[src/rtl/univ_shift_reg.sv]
// Universal shift register: hold, shift right, shift left and parallel load,
// with a shift counter that pulses word_done on every WIDTH-th shift.
module univ_shift_reg #(
    parameter  int WIDTH = 8,
    localparam int CNT_W = (WIDTH > 2) ? $clog2(WIDTH) : 1
) (
    input  logic             clock,
    input  logic             reset,
    input  logic             enable,
    input  logic [1:0]       mode,
    input  logic             ser_in_msb,
    input  logic             ser_in_lsb,
    input  logic [WIDTH-1:0] par_in,
    output logic [WIDTH-1:0] par_out,
    output logic             ser_out_lsb,
    output logic             ser_out_msb,
    output logic [CNT_W-1:0] bit_count,
    output logic             word_done
);

    localparam logic [1:0]       MODE_HOLD  = 2'b00;
    localparam logic [1:0]       MODE_RIGHT = 2'b01;
    localparam logic [1:0]       MODE_LEFT  = 2'b10;
    localparam logic [1:0]       MODE_LOAD  = 2'b11;
    localparam logic [CNT_W-1:0] CNT_LAST   = CNT_W'(WIDTH - 1);
    localparam logic [CNT_W-1:0] CNT_ZERO   = {CNT_W{1'b0}};
    localparam logic [CNT_W-1:0] CNT_ONE    = CNT_W'(1);

    logic [WIDTH-1:0] shreg_q, shreg_d;
    logic [CNT_W-1:0] cnt_q, cnt_d;
    logic             done_q, done_d;
    logic             shift_s;
    logic             load_s;

    assign shift_s = enable && ((mode == MODE_RIGHT) || (mode == MODE_LEFT));
    assign load_s  = enable && (mode == MODE_LOAD);

    // Data path next state; any undecoded mode value behaves as hold.
    always_comb begin
        shreg_d = shreg_q;
        if (enable) begin
            case (mode)
                MODE_HOLD:  shreg_d = shreg_q;
                MODE_RIGHT: shreg_d = {ser_in_msb, shreg_q[WIDTH-1:1]};
                MODE_LEFT:  shreg_d = {shreg_q[WIDTH-2:0], ser_in_lsb};
                MODE_LOAD:  shreg_d = par_in;
                default:    shreg_d = shreg_q;
            endcase
        end else begin
            shreg_d = shreg_q;
        end
    end

    // Shift counter: both directions share one count; the wrapping shift raises word_done.
    always_comb begin
        cnt_d  = cnt_q;
        done_d = 1'b0;
        if (load_s) begin
            cnt_d = CNT_ZERO;
        end else if (shift_s) begin
            if (cnt_q == CNT_LAST) begin
                cnt_d  = CNT_ZERO;
                done_d = 1'b1;
            end else begin
                cnt_d = cnt_q + CNT_ONE;
            end
        end else begin
            cnt_d = cnt_q;
        end
    end

    // State registers with asynchronous clear.
    always_ff @(posedge clock or negedge reset) begin
        if (!reset) begin
            shreg_q <= {WIDTH{1'b0}};
            cnt_q   <= CNT_ZERO;
            done_q  <= 1'b0;
        end else begin
            shreg_q <= shreg_d;
            cnt_q   <= cnt_d;
            done_q  <= done_d;
        end
    end

    assign par_out     = shreg_q;
    assign ser_out_lsb = shreg_q[0];
    assign ser_out_msb = shreg_q[WIDTH-1];
    assign bit_count   = cnt_q;
    assign word_done   = done_q;

endmodule

[config.mk]
export PLATFORM = asap7
export DESIGN_NAME = univ_shift_reg
export DESIGN_NICKNAME = d
export VERILOG_FILES = /design/src/rtl/univ_shift_reg.sv
export SDC_FILE = /design/constraint.sdc
export NUM_CORES = 1
export LEC_CHECK = 0
export ABC_AREA = 1
export BUFFER_PORTS_ARGS = -buffer_cell BUFx2_ASAP7_75t_R
export CELL_PAD_IN_SITES_DETAIL_PLACEMENT = 1
export CELL_PAD_IN_SITES_GLOBAL_PLACEMENT = 2
export CORE_MARGIN = 1
export CORE_UTILIZATION = 35
export CORNER = BC
export DETAILED_ROUTE_END_ITERATION = 16
export PLACE_DENSITY = 0.88
export SYNTH_ARGS = -nofsm -noshare
export SYNTH_HDL_FRONTEND = slang
export SYNTH_SLANG_ARGS = --single-unit
export TNS_END_PERCENT = 10
[constraint.sdc]
# times in ps, capacitances in fF
create_clock -name clock -period 230 [get_ports clock]
set_clock_uncertainty 5 [all_clocks]
set_input_delay 46 -clock clock [delete_from_list [all_inputs] [get_ports clock]]
set_output_delay 46 -clock clock [all_outputs]
set_load 2 [all_outputs]
After elaboration in Yosys (flattened, before gate mapping):

Cells that the tools add are included.

* flip-flop bits (word level): 12
* input bits: 15
* output and inout bits: 14
* logic and storage cells: 22

* $add $sub $neg: 1
* equal/unequal tests: 4
* mux-type cells: 7
* bitwise gates (word level): 1
* reduce and logical (&&, ||, !) cells: 6

Operator list (number)
* 8-bit case mux with 3 select lines: 1
* 3-bit two-way mux: 3
* 2-bit == test (second input constant): 2
* 3-bit by 1-bit adder with 3-bit output (second input constant): 1
* 3-bit == test (second input constant): 1
* 1-bit two-way mux: 3
* 2-bit by 1-bit == test with 1-bit output (second input constant): 1
* 1-bit logical AND: 2
* 2-bit logical NOT: 1
* 2-bit AND reduction: 1
* 2-bit nonzero test: 1
* 1-bit logical OR: 1
* 1-bit inverter: 1

Longest topological paths before layout:

Gate-level depths: netlist of the first run.

* depth after elaboration: 5
* gate-level depth with buffers: 7
* mapped depth without buffers: 5

Worst setup path before layout of the first run:

OpenSTA, ideal clock, no wires.

* path type: input to register
* start point: input mode[1]
* end point: register shreg_q[0], in the netlist par_out[0]
* library setup time: 15.0 ps
* arrival time: 121.0 ps
* slack: 89.0 ps
* cell stages on the path: 7
* path buffers: 2
* path through: BUFx6f > OAI21x1 > BUFx6f > INVx2 > NAND2x1 > NOR2x1 > AOI21x1

* cells in the longest elaborated chain, start to end: 3
* elaborated cells between the ends (all ways): 7

Ends and longest elaborated chain
* from (decl): line 10 `input logic [1:0] mode,`
* parallel branches: the longest is 3 deep, another holds 8-bit case mux with 3 select lines
* to (signal assigned): line 75 `shreg_q <= {WIDTH{1'b0}};`
* to (signal assigned): line 79 `shreg_q <= shreg_d;`
* to (decl): line 29 `logic [WIDTH-1:0] shreg_q, shreg_d;`

Several ways; the timed one is not identified.
A chain may end at the register's enable or synchronous reset.

Worst setup path after layout of the first run:

* start point: register cnt_q[0], in the netlist bit_count[0]
* end point: output bit_count[0]

RTL lines
* from (decl): line 30 `logic [CNT_W-1:0] cnt_q, cnt_d;`
* from (signal assigned): line 80 `cnt_q <= cnt_d;`
* to (decl): line 17 `output logic [CNT_W-1:0] bit_count,`

No word-level cell between the ends.

==> flow_summary.toml, run 1 <==
[status]
status = "finished clean"

[power_and_ir_drop]
p_comb_frac = 0.405
switching_share = 0.395
p_int_uw = 183
leakage_uw = 0.00772
ir_worst_vdd_mv = 4.49
power_density_mw_per_mm2 = 17900
p_seq_frac = 0.378
clockPowerShare = 0.217
netSwitchingPower_uw = 119

[worst_setup_path]
cp-start-kind = "flop"
cp.required_ps = 179
critPathKind = "flop to output pin"
cp_max_fo = 4
cp-end-kind = "output pin"
crit_arrival_ps = 114

[place]
globalplace.congestion = 0.488
dp.final_hpwl_um = 193
dpl_worst_slack_ps = 51.3
portBuffers = 28
place_area_um2 = 16.5

[synth]
ys.flop_type = "DFFASRHQNx1"
yosysSeqAreaShare = 0.344
async_reset_ff_frac = 1.00
synthDistinctLibCells = 19
synthTopCellsByArea = "DFFASRHQNx1 (34%), NOR3x1 (17%), AOI21x1 (8.8%)"
synthTopCellsByCount = "INVx1 (14), NOR3x1 (14), DFFASRHQNx1 (12), NOR2x1 (12), NAND2x1 (11)"
synth_largest_area_cell = "DFFASRHQNx1"
synth_warnings = 1
syn_inst = 98
mappedNetlistArea_um2 = 13.2
synth_area_per_cell_um2 = 0.135
ys_ff_latch = 12
synth_top_area_frac = 0.344

[grt]
grt_max_degree = 21
grt-ovfl-total = 0
grt_pass1_wl_um = 407
grt_pass1_vias = 969
grt.total_usage = 0.0475

[drt]
drt_first_pass_iters = 2
drt-total-wl_um = 236
drc = 0
first_iter_violations = 17
vias_per_cell = 4.94
routedWlPerCell_um = 1.31
ant_nets = 0
vias = 889

[sta]
setup_tns_ps = 0
rsz0062_at_grt = "false"
finalCriticalPeriod_ps = 165
setup_slack_ps = 64.6
finalSetupViolCount = 0
hold_viol = 0
slew_violations = 0
timing.fmax_ghz = 6.05
slew_headroom = 0.820
fin_crit_sh = 0.719
worst_pin_slew_ps = 57.5

[clock_network]
path_clk_slew_ps = 18
cts_tree = "done"
clk_latency_ps = 31
post-cts-setup-buffer-count = 0
h-tree-depth = 1
cts_root_buffer = "BUFx2"
cts-resized-gates = 0
clock_path_buffers = 2
cts_sinks = 12
cts_buffers = 3
cts_hold_buf = 0

[floorplanning]
core_area_um2 = 36.2
die_h_um = 8.15
placement_rows = 22
io-pin-count = 29
initial_core_util = 0.365
die_w_um = 8.15
fp.dieArea_um2 = 66.4

[cells_and_area]
multi_input_area_um2 = 7.19
utilization = 0.466
drive_gt1_frac = 0.346
seq_area_um2 = 4.55
area_delta_synth_final_pct = 27.8
nNetsFinal = 152
final_area_um2 = 16.9
fill_cells = 249
antenna_cells = 0

[run]
max_cap_viol_count = 0

[min_path]
hp-class = "input pin to asynchronous set/reset pin"
[critical path, stage by stage, from the launching register on]
cell and delay (ps):
DFFASRHQNx1 56, INVx1 11, BUFx2 16
[metal layers]
layer / global-route usage / wire (um) / vias up
M7: 0 / 0 / -
M6: 0 / 0 / 0
M5: 0.0195 / 12 / 0
M4: 0.0180 / 18 / 17
M3: 0.0916 / 112 / 34
M2: 0.104 / 93 / 473
M1: - / - / 365
[cell type report]
type / instances / area share
Multi-Input combinational cell: 63 / 0.425
Sequential cell: 12 / 0.269
Timing Repair Buffer: 29 / 0.129
Tap cell: 44 / 0.0759
Inverter: 16 / 0.0457
Tie cell: 12 / 0.0311
Clock buffer: 4 / 0.0233
[power by group through the flow]
| stage | clock, uW | combinational, uW | sequential, uW |
|---|---|---|---|
| after floorplan | 0 | 92.9 | 113 |
| after global placement | 0 | 123 | 116 |
| after detailed placement | 0 | 124 | 116 |
| after CTS | 67.2 | 124 | 114 |
| after global routing | 68.7 | 129 | 116 |
| final | 65.6 | 122 | 114 |
[through the flow]
stage	total power [uW]	cells	hold slack (ps)
after floorplan	206	109	24.1
after global placement	239	176	42.4
after detailed placement	240	176	43.4
after CTS	306	180	11.3
after global routing	313	180	10.7
final	302	180	10.8
[final timing paths]
kind,cells after the start,slack [ps],startpoint,end
max,2,65,bit_count[0]$_DFFE_PN0P_,bit_count[0]
max in group asynchronous,1,199,reset,bit_count[2]$_DFFE_PN0P_
min reg2reg,1,44,bit_count[0]$_DFFE_PN0P_,bit_count[0]$_DFFE_PN0P_
min,1,11,reset,par_out[0]$_DFFE_PN0P_
max reg2reg,3,97,bit_count[0]$_DFFE_PN0P_,bit_count[1]$_DFFE_PN0P_
min in group clock,3,24,par_in[1],par_out[1]$_DFFE_PN0P_
[logic make-up (layout without fill, tap and decap cells)]
logic type,after synthesis,in the layout,synth area share
xor gates and xnor gates,1,1,0.0121
DFF,12,12,0.344
and+or+nand+nor,47,47,0.398
AOI/OAI and AO/OA,15,15,0.133
buffers and inverters,22,49,0.109
other,1,12,0.00331
[state kept, by name, summed over array words and instances, names as in the netlist]
| signal | flops |
|---|---|
| par_out | 8 |
| bit_count | 3 |
| word_done | 1 |
[layout by cell type (no fill, tap or decap), types with 3 or more instances in the layout]
cell and instances:
BUFx2 31, INVx1 14, NOR3x1 14, NOR2x1 12
DFFASRHQNx1 12, TIEHIx1 12, NAND2x1 11, AOI21x1 10
AND2x2 8, OAI21x1 3
No activity file was read; power rests on OpenSTA's default activity.
==> run 2: changes to the inputs <==
--- a/config.mk
+++ b/config.mk
@@ -10,10 +10,10 @@
 export CELL_PAD_IN_SITES_DETAIL_PLACEMENT = 1
 export CELL_PAD_IN_SITES_GLOBAL_PLACEMENT = 2
 export CORE_MARGIN = 1
-export CORE_UTILIZATION = 35
+export CORE_UTILIZATION = 30
 export CORNER = BC
 export DETAILED_ROUTE_END_ITERATION = 16
-export PLACE_DENSITY = 0.88
+export PLACE_DENSITY = 0.81
 export SYNTH_ARGS = -nofsm -noshare
 export SYNTH_HDL_FRONTEND = slang
 export SYNTH_SLANG_ARGS = --single-unit
==> constraint.sdc (replaced) <==
# times in ps, capacitances in fF
create_clock -name clock -period 140 [get_ports clock]
set_clock_uncertainty 5 [all_clocks]
set_input_delay 28 -clock clock [delete_from_list [all_inputs] [get_ports clock]]
set_output_delay 28 -clock clock [all_outputs]
set_load 2 [all_outputs]
==> run 2 against run 1 <==
Effect of this change:
- the flow now finishes with violations (negative setup slack)
- die area increased by 12%
- routed wire length increased by 6.4%
- critical path depth unchanged
- total power increased by 76%
- sequential share of layout area decreased by 2.1 points
- core utilization decreased by 3.6 points
- count of clock-buffer cells in the layout unchanged
- register-to-register slack got worse by 96 ps
- largest cell class unchanged
==> flow_summary.toml, run 2 (synthesized netlist as in run 1, its figures left out) <==
[worst_setup_path]
r2r-start = "bit_count[0]$_DFFE_PN0P_"
r2r_end = "bit_count[1]$_DFFE_PN0P_"
cp_max_fo = 4
critPathMaxStageDelay_ps = 55
cp_num_buf_inv = 2
crit_slowest_cell = "DFFASRHQNx1"
crit_arrival_ps = 112
critPathTopFamily = "flip-flops"
cp-end-kind = "output pin"
cp-start-kind = "flop"
worst-r2r-cell-count = 4
reg2reg_slack_ps = 2
path_cells = "INVx1 -> BUFx3"
cp.required_ps = 107
critPathKind = "flop to output pin"

[drt]
drt-total-wl_um = 251
vias_per_cell = 4.62
wl_m4_um = 21
wl_m3_um = 117
drc = 0
first_iter_violations = 12
ant_nets = 0
drt_first_pass_iters = 2
vias = 905
wl_m2_um = 102
routedWlPerCell_um = 1.28

[floorplanning]
fp.dieArea_um2 = 74.6
io-pin-count = 29
core_area_um2 = 42.7
initial_core_util = 0.310
die_h_um = 8.64
placement_rows = 24
die_w_um = 8.64

[sta]
setup_slack_ps = -4.57
finalCriticalPeriod_ps = 145
timing.fmax_ghz = 6.92
slew_violations = 0
worst_pin_slew_ps = 42.4
fin_crit_sh = 1.03
finalSetupViolCount = 9
rsz0062_at_grt = "true"
hold_viol = 0
whs_ps = 5.30
slew_headroom = 0.867

[grt]
grt_pass1_wl_um = 422
grt_pass1_vias = 996
grt.total_usage = 0.0445
grt-ovfl-total = 0
grt_max_degree = 13

[cells_and_area]
fill_cells = 298
nNetsFinal = 164
antenna_cells = 0
multi_input_area_um2 = 7.19
final_cell_mix = "BUFx3 (21), BUFx2 (20), NOR3x1 (14)"
area_delta_synth_final_pct = 38.8
largest_reg_flops = 8
final_common_cell = "BUFx3"
drive_gt1_frac = 0.405
seq_area_um2 = 4.55

[power_and_ir_drop]
leakage_uw = 0.00891
switching_share = 0.378
ir_worst_vdd_mv = 4.44
netSwitchingPower_uw = 201
p_comb_frac = 0.457
p_seq_frac = 0.345
clockPowerShare = 0.198
power_uw = 532
power_density_mw_per_mm2 = 29000
p_int_uw = 331

[run]
max_cap_viol_count = 0

[clock_network]
path_clk_slew_ps = 17
cts_sinks = 12
clk_latency_ps = 30
cts_tree = "done"
cts_buffers = 3
h-tree-depth = 1
cts_root_buffer = "BUFx2"
clock_path_buffers = 2

[place]
portBuffers = 28
dp.final_hpwl_um = 209
globalplace.congestion = 0.478

[min_path]
hp-class = "input pin to asynchronous set/reset pin"

[status]
violations = "negative setup slack"
status = "finished with violations"
==> run 2: changes by cell type in the layout (fill, tap and decap cells not counted) <==
| cell | delta |
|---|---|
| BUFx3 | +21 |
| BUFx2 | -11 |
| INVx2 | +1 |
| INVx1 | -1 |
| BUFx6f | +2 |
==> run 2: worst max-delay path by stage <==
stage / startpoint / endpoint / cells after the start
6_report: par_out[3]$_DFFE_PN0P_ / par_out[3] / 2
3_5_place_dp: mode[1] / par_out[0]$_DFFE_PN0P_ / 7
5_1_grt: par_out[3]$_DFFE_PN0P_ / par_out[3] / 2
3_3_place_gp: mode[1] / par_out[0]$_DFFE_PN0P_ / 7
4_1_cts: par_out[2]$_DFFE_PN0P_ / par_out[2] / 2
2_1_floorplan: bit_count[0]$_DFFE_PN0P_ / bit_count[1]$_DFFE_PN0P_ / 3
==> run 2: timing repair <==
item | CTS | global route
setup buffers | 2 | 3
endpoints found under the hold margin | 12 | 0
gates resized for setup | 12 | 1
setup endpoints to repair | 13 | 14
hold buffers | 1 | 0
==> run 2: stage by stage <==
stage / worst slack, ps / setup TNS [ps] / instances / utilization / instance area (um2)
after floorplan: 16.1 / 0 / 109 / - / 13.7
after global placement: 3.38 / 0 / 187 / 0.406 / 17.4
after detailed placement: 0.619 / 0 / 187 / 0.406 / 17.4
after CTS: -6.14 / -47.5 / 193 / 0.423 / 18.1
after global routing: -9.81 / -82.2 / 196 / 0.430 / 18.4
final: -4.57 / -23.7 / 196 / 0.430 / 18.4
==> run 2: power groups by stage <==
stage | logic [uW] | clock network, uW | registers, uW
final | 243 | 105 | 183
after global routing | 255 | 113 | 186
after CTS | 233 | 108 | 187
after detailed placement | 219 | 0 | 188
after global placement | 216 | 0 | 188
after floorplan | 153 | 0 | 186
==> run 2: cell type report <==
class | instances | share of cell area
Sequential cell | 12 | 0.248
Tie cell | 12 | 0.0286
Multi-Input combinational cell | 63 | 0.392
Timing Repair Buffer | 41 | 0.191
Tap cell | 48 | 0.0763
Clock buffer | 4 | 0.0214
Inverter | 16 | 0.0429
==> run 2: worst register-to-register path, stage delays in order, from the launching register on <==
cell and delay [ps]:
DFFASRHQNx1 53, BUFx3 18, NOR2x1 15, AOI21x1 16, OA22x2 19
==> run 2: layer usage <==
| layer | track usage | up-vias | share of wire |
|---|---|---|---|
| M1 | - | 389 | - |
| M2 | 0.0912 | 465 | 0.41 |
| M3 | 0.0877 | 38 | 0.47 |
| M4 | 0.0223 | 13 | 0.084 |
| M5 | 0.0160 | 0 | 0.036 |
| M6 | 0 | 0 | 0 |
| M7 | 0 | - | 0 |
==> run 3: changes to the inputs <==
--- a/config.mk
+++ b/config.mk
@@ -5,15 +5,14 @@
 export SDC_FILE = /design/constraint.sdc
 export NUM_CORES = 1
 export LEC_CHECK = 0
-export ABC_AREA = 1
 export BUFFER_PORTS_ARGS = -buffer_cell BUFx2_ASAP7_75t_R
 export CELL_PAD_IN_SITES_DETAIL_PLACEMENT = 1
 export CELL_PAD_IN_SITES_GLOBAL_PLACEMENT = 2
 export CORE_MARGIN = 1
-export CORE_UTILIZATION = 30
+export CORE_UTILIZATION = 28
 export CORNER = BC
 export DETAILED_ROUTE_END_ITERATION = 16
-export PLACE_DENSITY = 0.81
+export PLACE_DENSITY = 0.79
 export SYNTH_ARGS = -nofsm -noshare
 export SYNTH_HDL_FRONTEND = slang
 export SYNTH_SLANG_ARGS = --single-unit
==> run 3 against run 2 <==
Effect of this change:
- the flow still finishes with violations (negative setup slack)
- flip-flop and latch count stayed put
- first-iteration DRC count grew to 2.8 times the previous value
- routed wire length is 4.4% higher
- final area fell by 12%
- die area fell by 5.1%
- worst hold slack got worse by 0.89 ps
- register-to-register slack better by 4 ps
- sequential power about the same
- sequential share of layout area up 3.4 points
==> flow_summary.toml, run 3 <==
[status]
status = "finished with violations"
violations = "negative setup slack"

[synth]
synthDistinctLibCells = 22
synth_warnings = 1
synth_area_per_cell_um2 = 0.136
synthTopCellsByArea = "DFFASRHQNx1 (39%), AOI211x1 (11%), OA211x2 (9.1%)"
yosysSeqAreaShare = 0.394
mappedNetlistArea_um2 = 11.5
ys_ff_latch = 12
synthTopCellsByCount = "INVx1 (16), DFFASRHQNx1 (12), OA211x2 (9), AND4x1 (8)"
ys.flop_type = "DFFASRHQNx1"
syn_inst = 85
async_reset_ff_frac = 1.00
synth_top_area_frac = 0.394
yosysMostFrequentCell = "INVx1"
synth_largest_area_cell = "DFFASRHQNx1"

[clock_network]
cts_root_buffer = "BUFx2"
h-tree-depth = 1
path_clk_slew_ps = 17
clk_latency_ps = 30
cts_buffers = 3
cts_sinks = 12
clock_path_buffers = 2
cts_tree = "done"

[worst_setup_path]
critPathMaxStageDelay_ps = 46
crit_top_cell = "BUFx3"
crit_arrival_ps = 113
path_cells = "BUFx3 -> INVx2 -> BUFx3"
cp-start-kind = "flop"
r2r-start = "bit_count[0]$_DFFE_PN0P_"
worst-r2r-cell-count = 4
cp-end-kind = "output pin"
cp_max_fo = 2
critPathTopFamily = "flip-flops"
crit_slowest_cell = "DFFASRHQNx1"
r2r_end = "bit_count[2]$_DFFE_PN0P_"
cp.required_ps = 107
critPathKind = "flop to output pin"
cp_num_buf_inv = 3
reg2reg_slack_ps = 5

[sta]
finalCriticalPeriod_ps = 146
hold_viol = 0
fin_crit_sh = 1.04
slew_violations = 0
finalSetupViolCount = 6
rsz0062_at_grt = "true"
slew_headroom = 0.872
whs_ps = 4.41
timing.fmax_ghz = 6.85
worst_pin_slew_ps = 41.0
setup_slack_ps = -5.91

[place]
placedCellCount = 169
portBuffers = 28
dp.final_hpwl_um = 208
globalplace.congestion = 0.482
place_area_um2 = 15.4

[cells_and_area]
fill_cells = 272
final_area_um2 = 16.1
final_cells = 175
antenna_cells = 0
nNetsFinal = 146
largest_reg_flops = 8
final_cell_mix = "BUFx3 (20), BUFx2 (19), INVx1 (13)"
final_common_cell = "BUFx3"
drive_gt1_frac = 0.465
area_delta_synth_final_pct = 39.9

[grt]
grt_max_degree = 21
grt_pass1_vias = 978
grt.total_usage = 0.0491
grt_pass1_wl_um = 424
grt-ovfl-total = 0

[floorplanning]
io-pin-count = 29
placement_rows = 23
die_w_um = 8.42
fp.dieArea_um2 = 70.8
die_h_um = 8.42
core_area_um2 = 39.6
initial_core_util = 0.291

[power_and_ir_drop]
power_density_mw_per_mm2 = 28700
netSwitchingPower_uw = 169
power_uw = 463
clockPowerShare = 0.155
p_int_uw = 294
leakage_uw = 0.00781
switching_share = 0.366
ir_worst_vdd_mv = 4.26
p_comb_frac = 0.446
p_seq_frac = 0.399

[drt]
first_iter_violations = 33
routedWlPerCell_um = 1.50
drt_first_pass_iters = 3
ant_nets = 0
drt-total-wl_um = 262
vias_per_cell = 5.37
vias = 940
drc = 0

[min_path]
hp-class = "input pin to asynchronous set/reset pin"

[run]
max_cap_viol_count = 0
==> run 3: logic make-up after synthesis <==
logic type,Yosys count,share of synthesized area
compound gates,23,0.264
xor+xnor,1,0.0139
fa+ha+maj,1,0.0114
buf+inv,24,0.120
flops,12,0.394
other cells,1,0.00379
simple gates,23,0.192
==> run 3: per-layer routing <==
metal  track usage  share of wire  routed length, um
M4          0.0228          0.088                 23
M2          0.0960           0.37                 96
M5          0.0290          0.073                 19
M3          0.0954           0.47                123
M6               0              0                  0
M7               0              0                  0
==> run 3: how the worst max path moves through the flow <==
stage                                     endpoint  cells after the start  slack, ps                      from
final                                 bit_count[0]                      3         -6  bit_count[0]$_DFFE_PN0P_
after global routing                  bit_count[0]                      3         -9  bit_count[0]$_DFFE_PN0P_
after CTS                             bit_count[0]                      3         -5  bit_count[0]$_DFFE_PN0P_
after detailed placement    par_out[6]$_DFFE_PN0P_                      5          5                   mode[1]
after global placement      par_out[5]$_DFFE_PN0P_                      5          7                   mode[1]
after floorplan           bit_count[2]$_DFFE_PN0P_                      3         15  bit_count[0]$_DFFE_PN0P_
==> run 3: power by group through the flow <==
stage / sequential [uW] / clock [uW] / combinational, uW
final: 185 / 71.7 / 207
after global routing: 186 / 75.8 / 216
after CTS: 183 / 72.0 / 203
after detailed placement: 188 / 0 / 181
after global placement: 186 / 0 / 178
after floorplan: 183 / 0 / 118
==> run 3: area by class of cell <==
cell class	count	area, um2	share of cell area
Timing Repair Buffer	38	3.21	0.199
Inverter	16	0.744	0.0461
Sequential cell	12	4.55	0.282
Multi-Input combinational cell	48	5.55	0.344
Tap cell	46	1.34	0.0831
Tie cell	12	0.525	0.0325
Clock buffer	3	0.219	0.0136
==> run 3: timing repair <==
| action | CTS | global route |
|---|---|---|
| hold buffers | 1 | 0 |
| cloned | 0 | 0 |
| endpoints found under the setup margin | 11 | 13 |
| resized for setup | 10 | 6 |
| setup buffers | 2 | 0 |
| endpoints found under the hold margin | 12 | 0 |
==> run 3: through the flow <==
stage,utilization,worst slack (ps),TNS (ps)
after CTS,0.406,-5.19,-13.2
final,0.408,-5.91,-11.1
after global routing,0.408,-8.79,-45.1
after detailed placement,0.390,5.49,0
after floorplan,-,14.9,0
after global placement,0.390,6.62,0
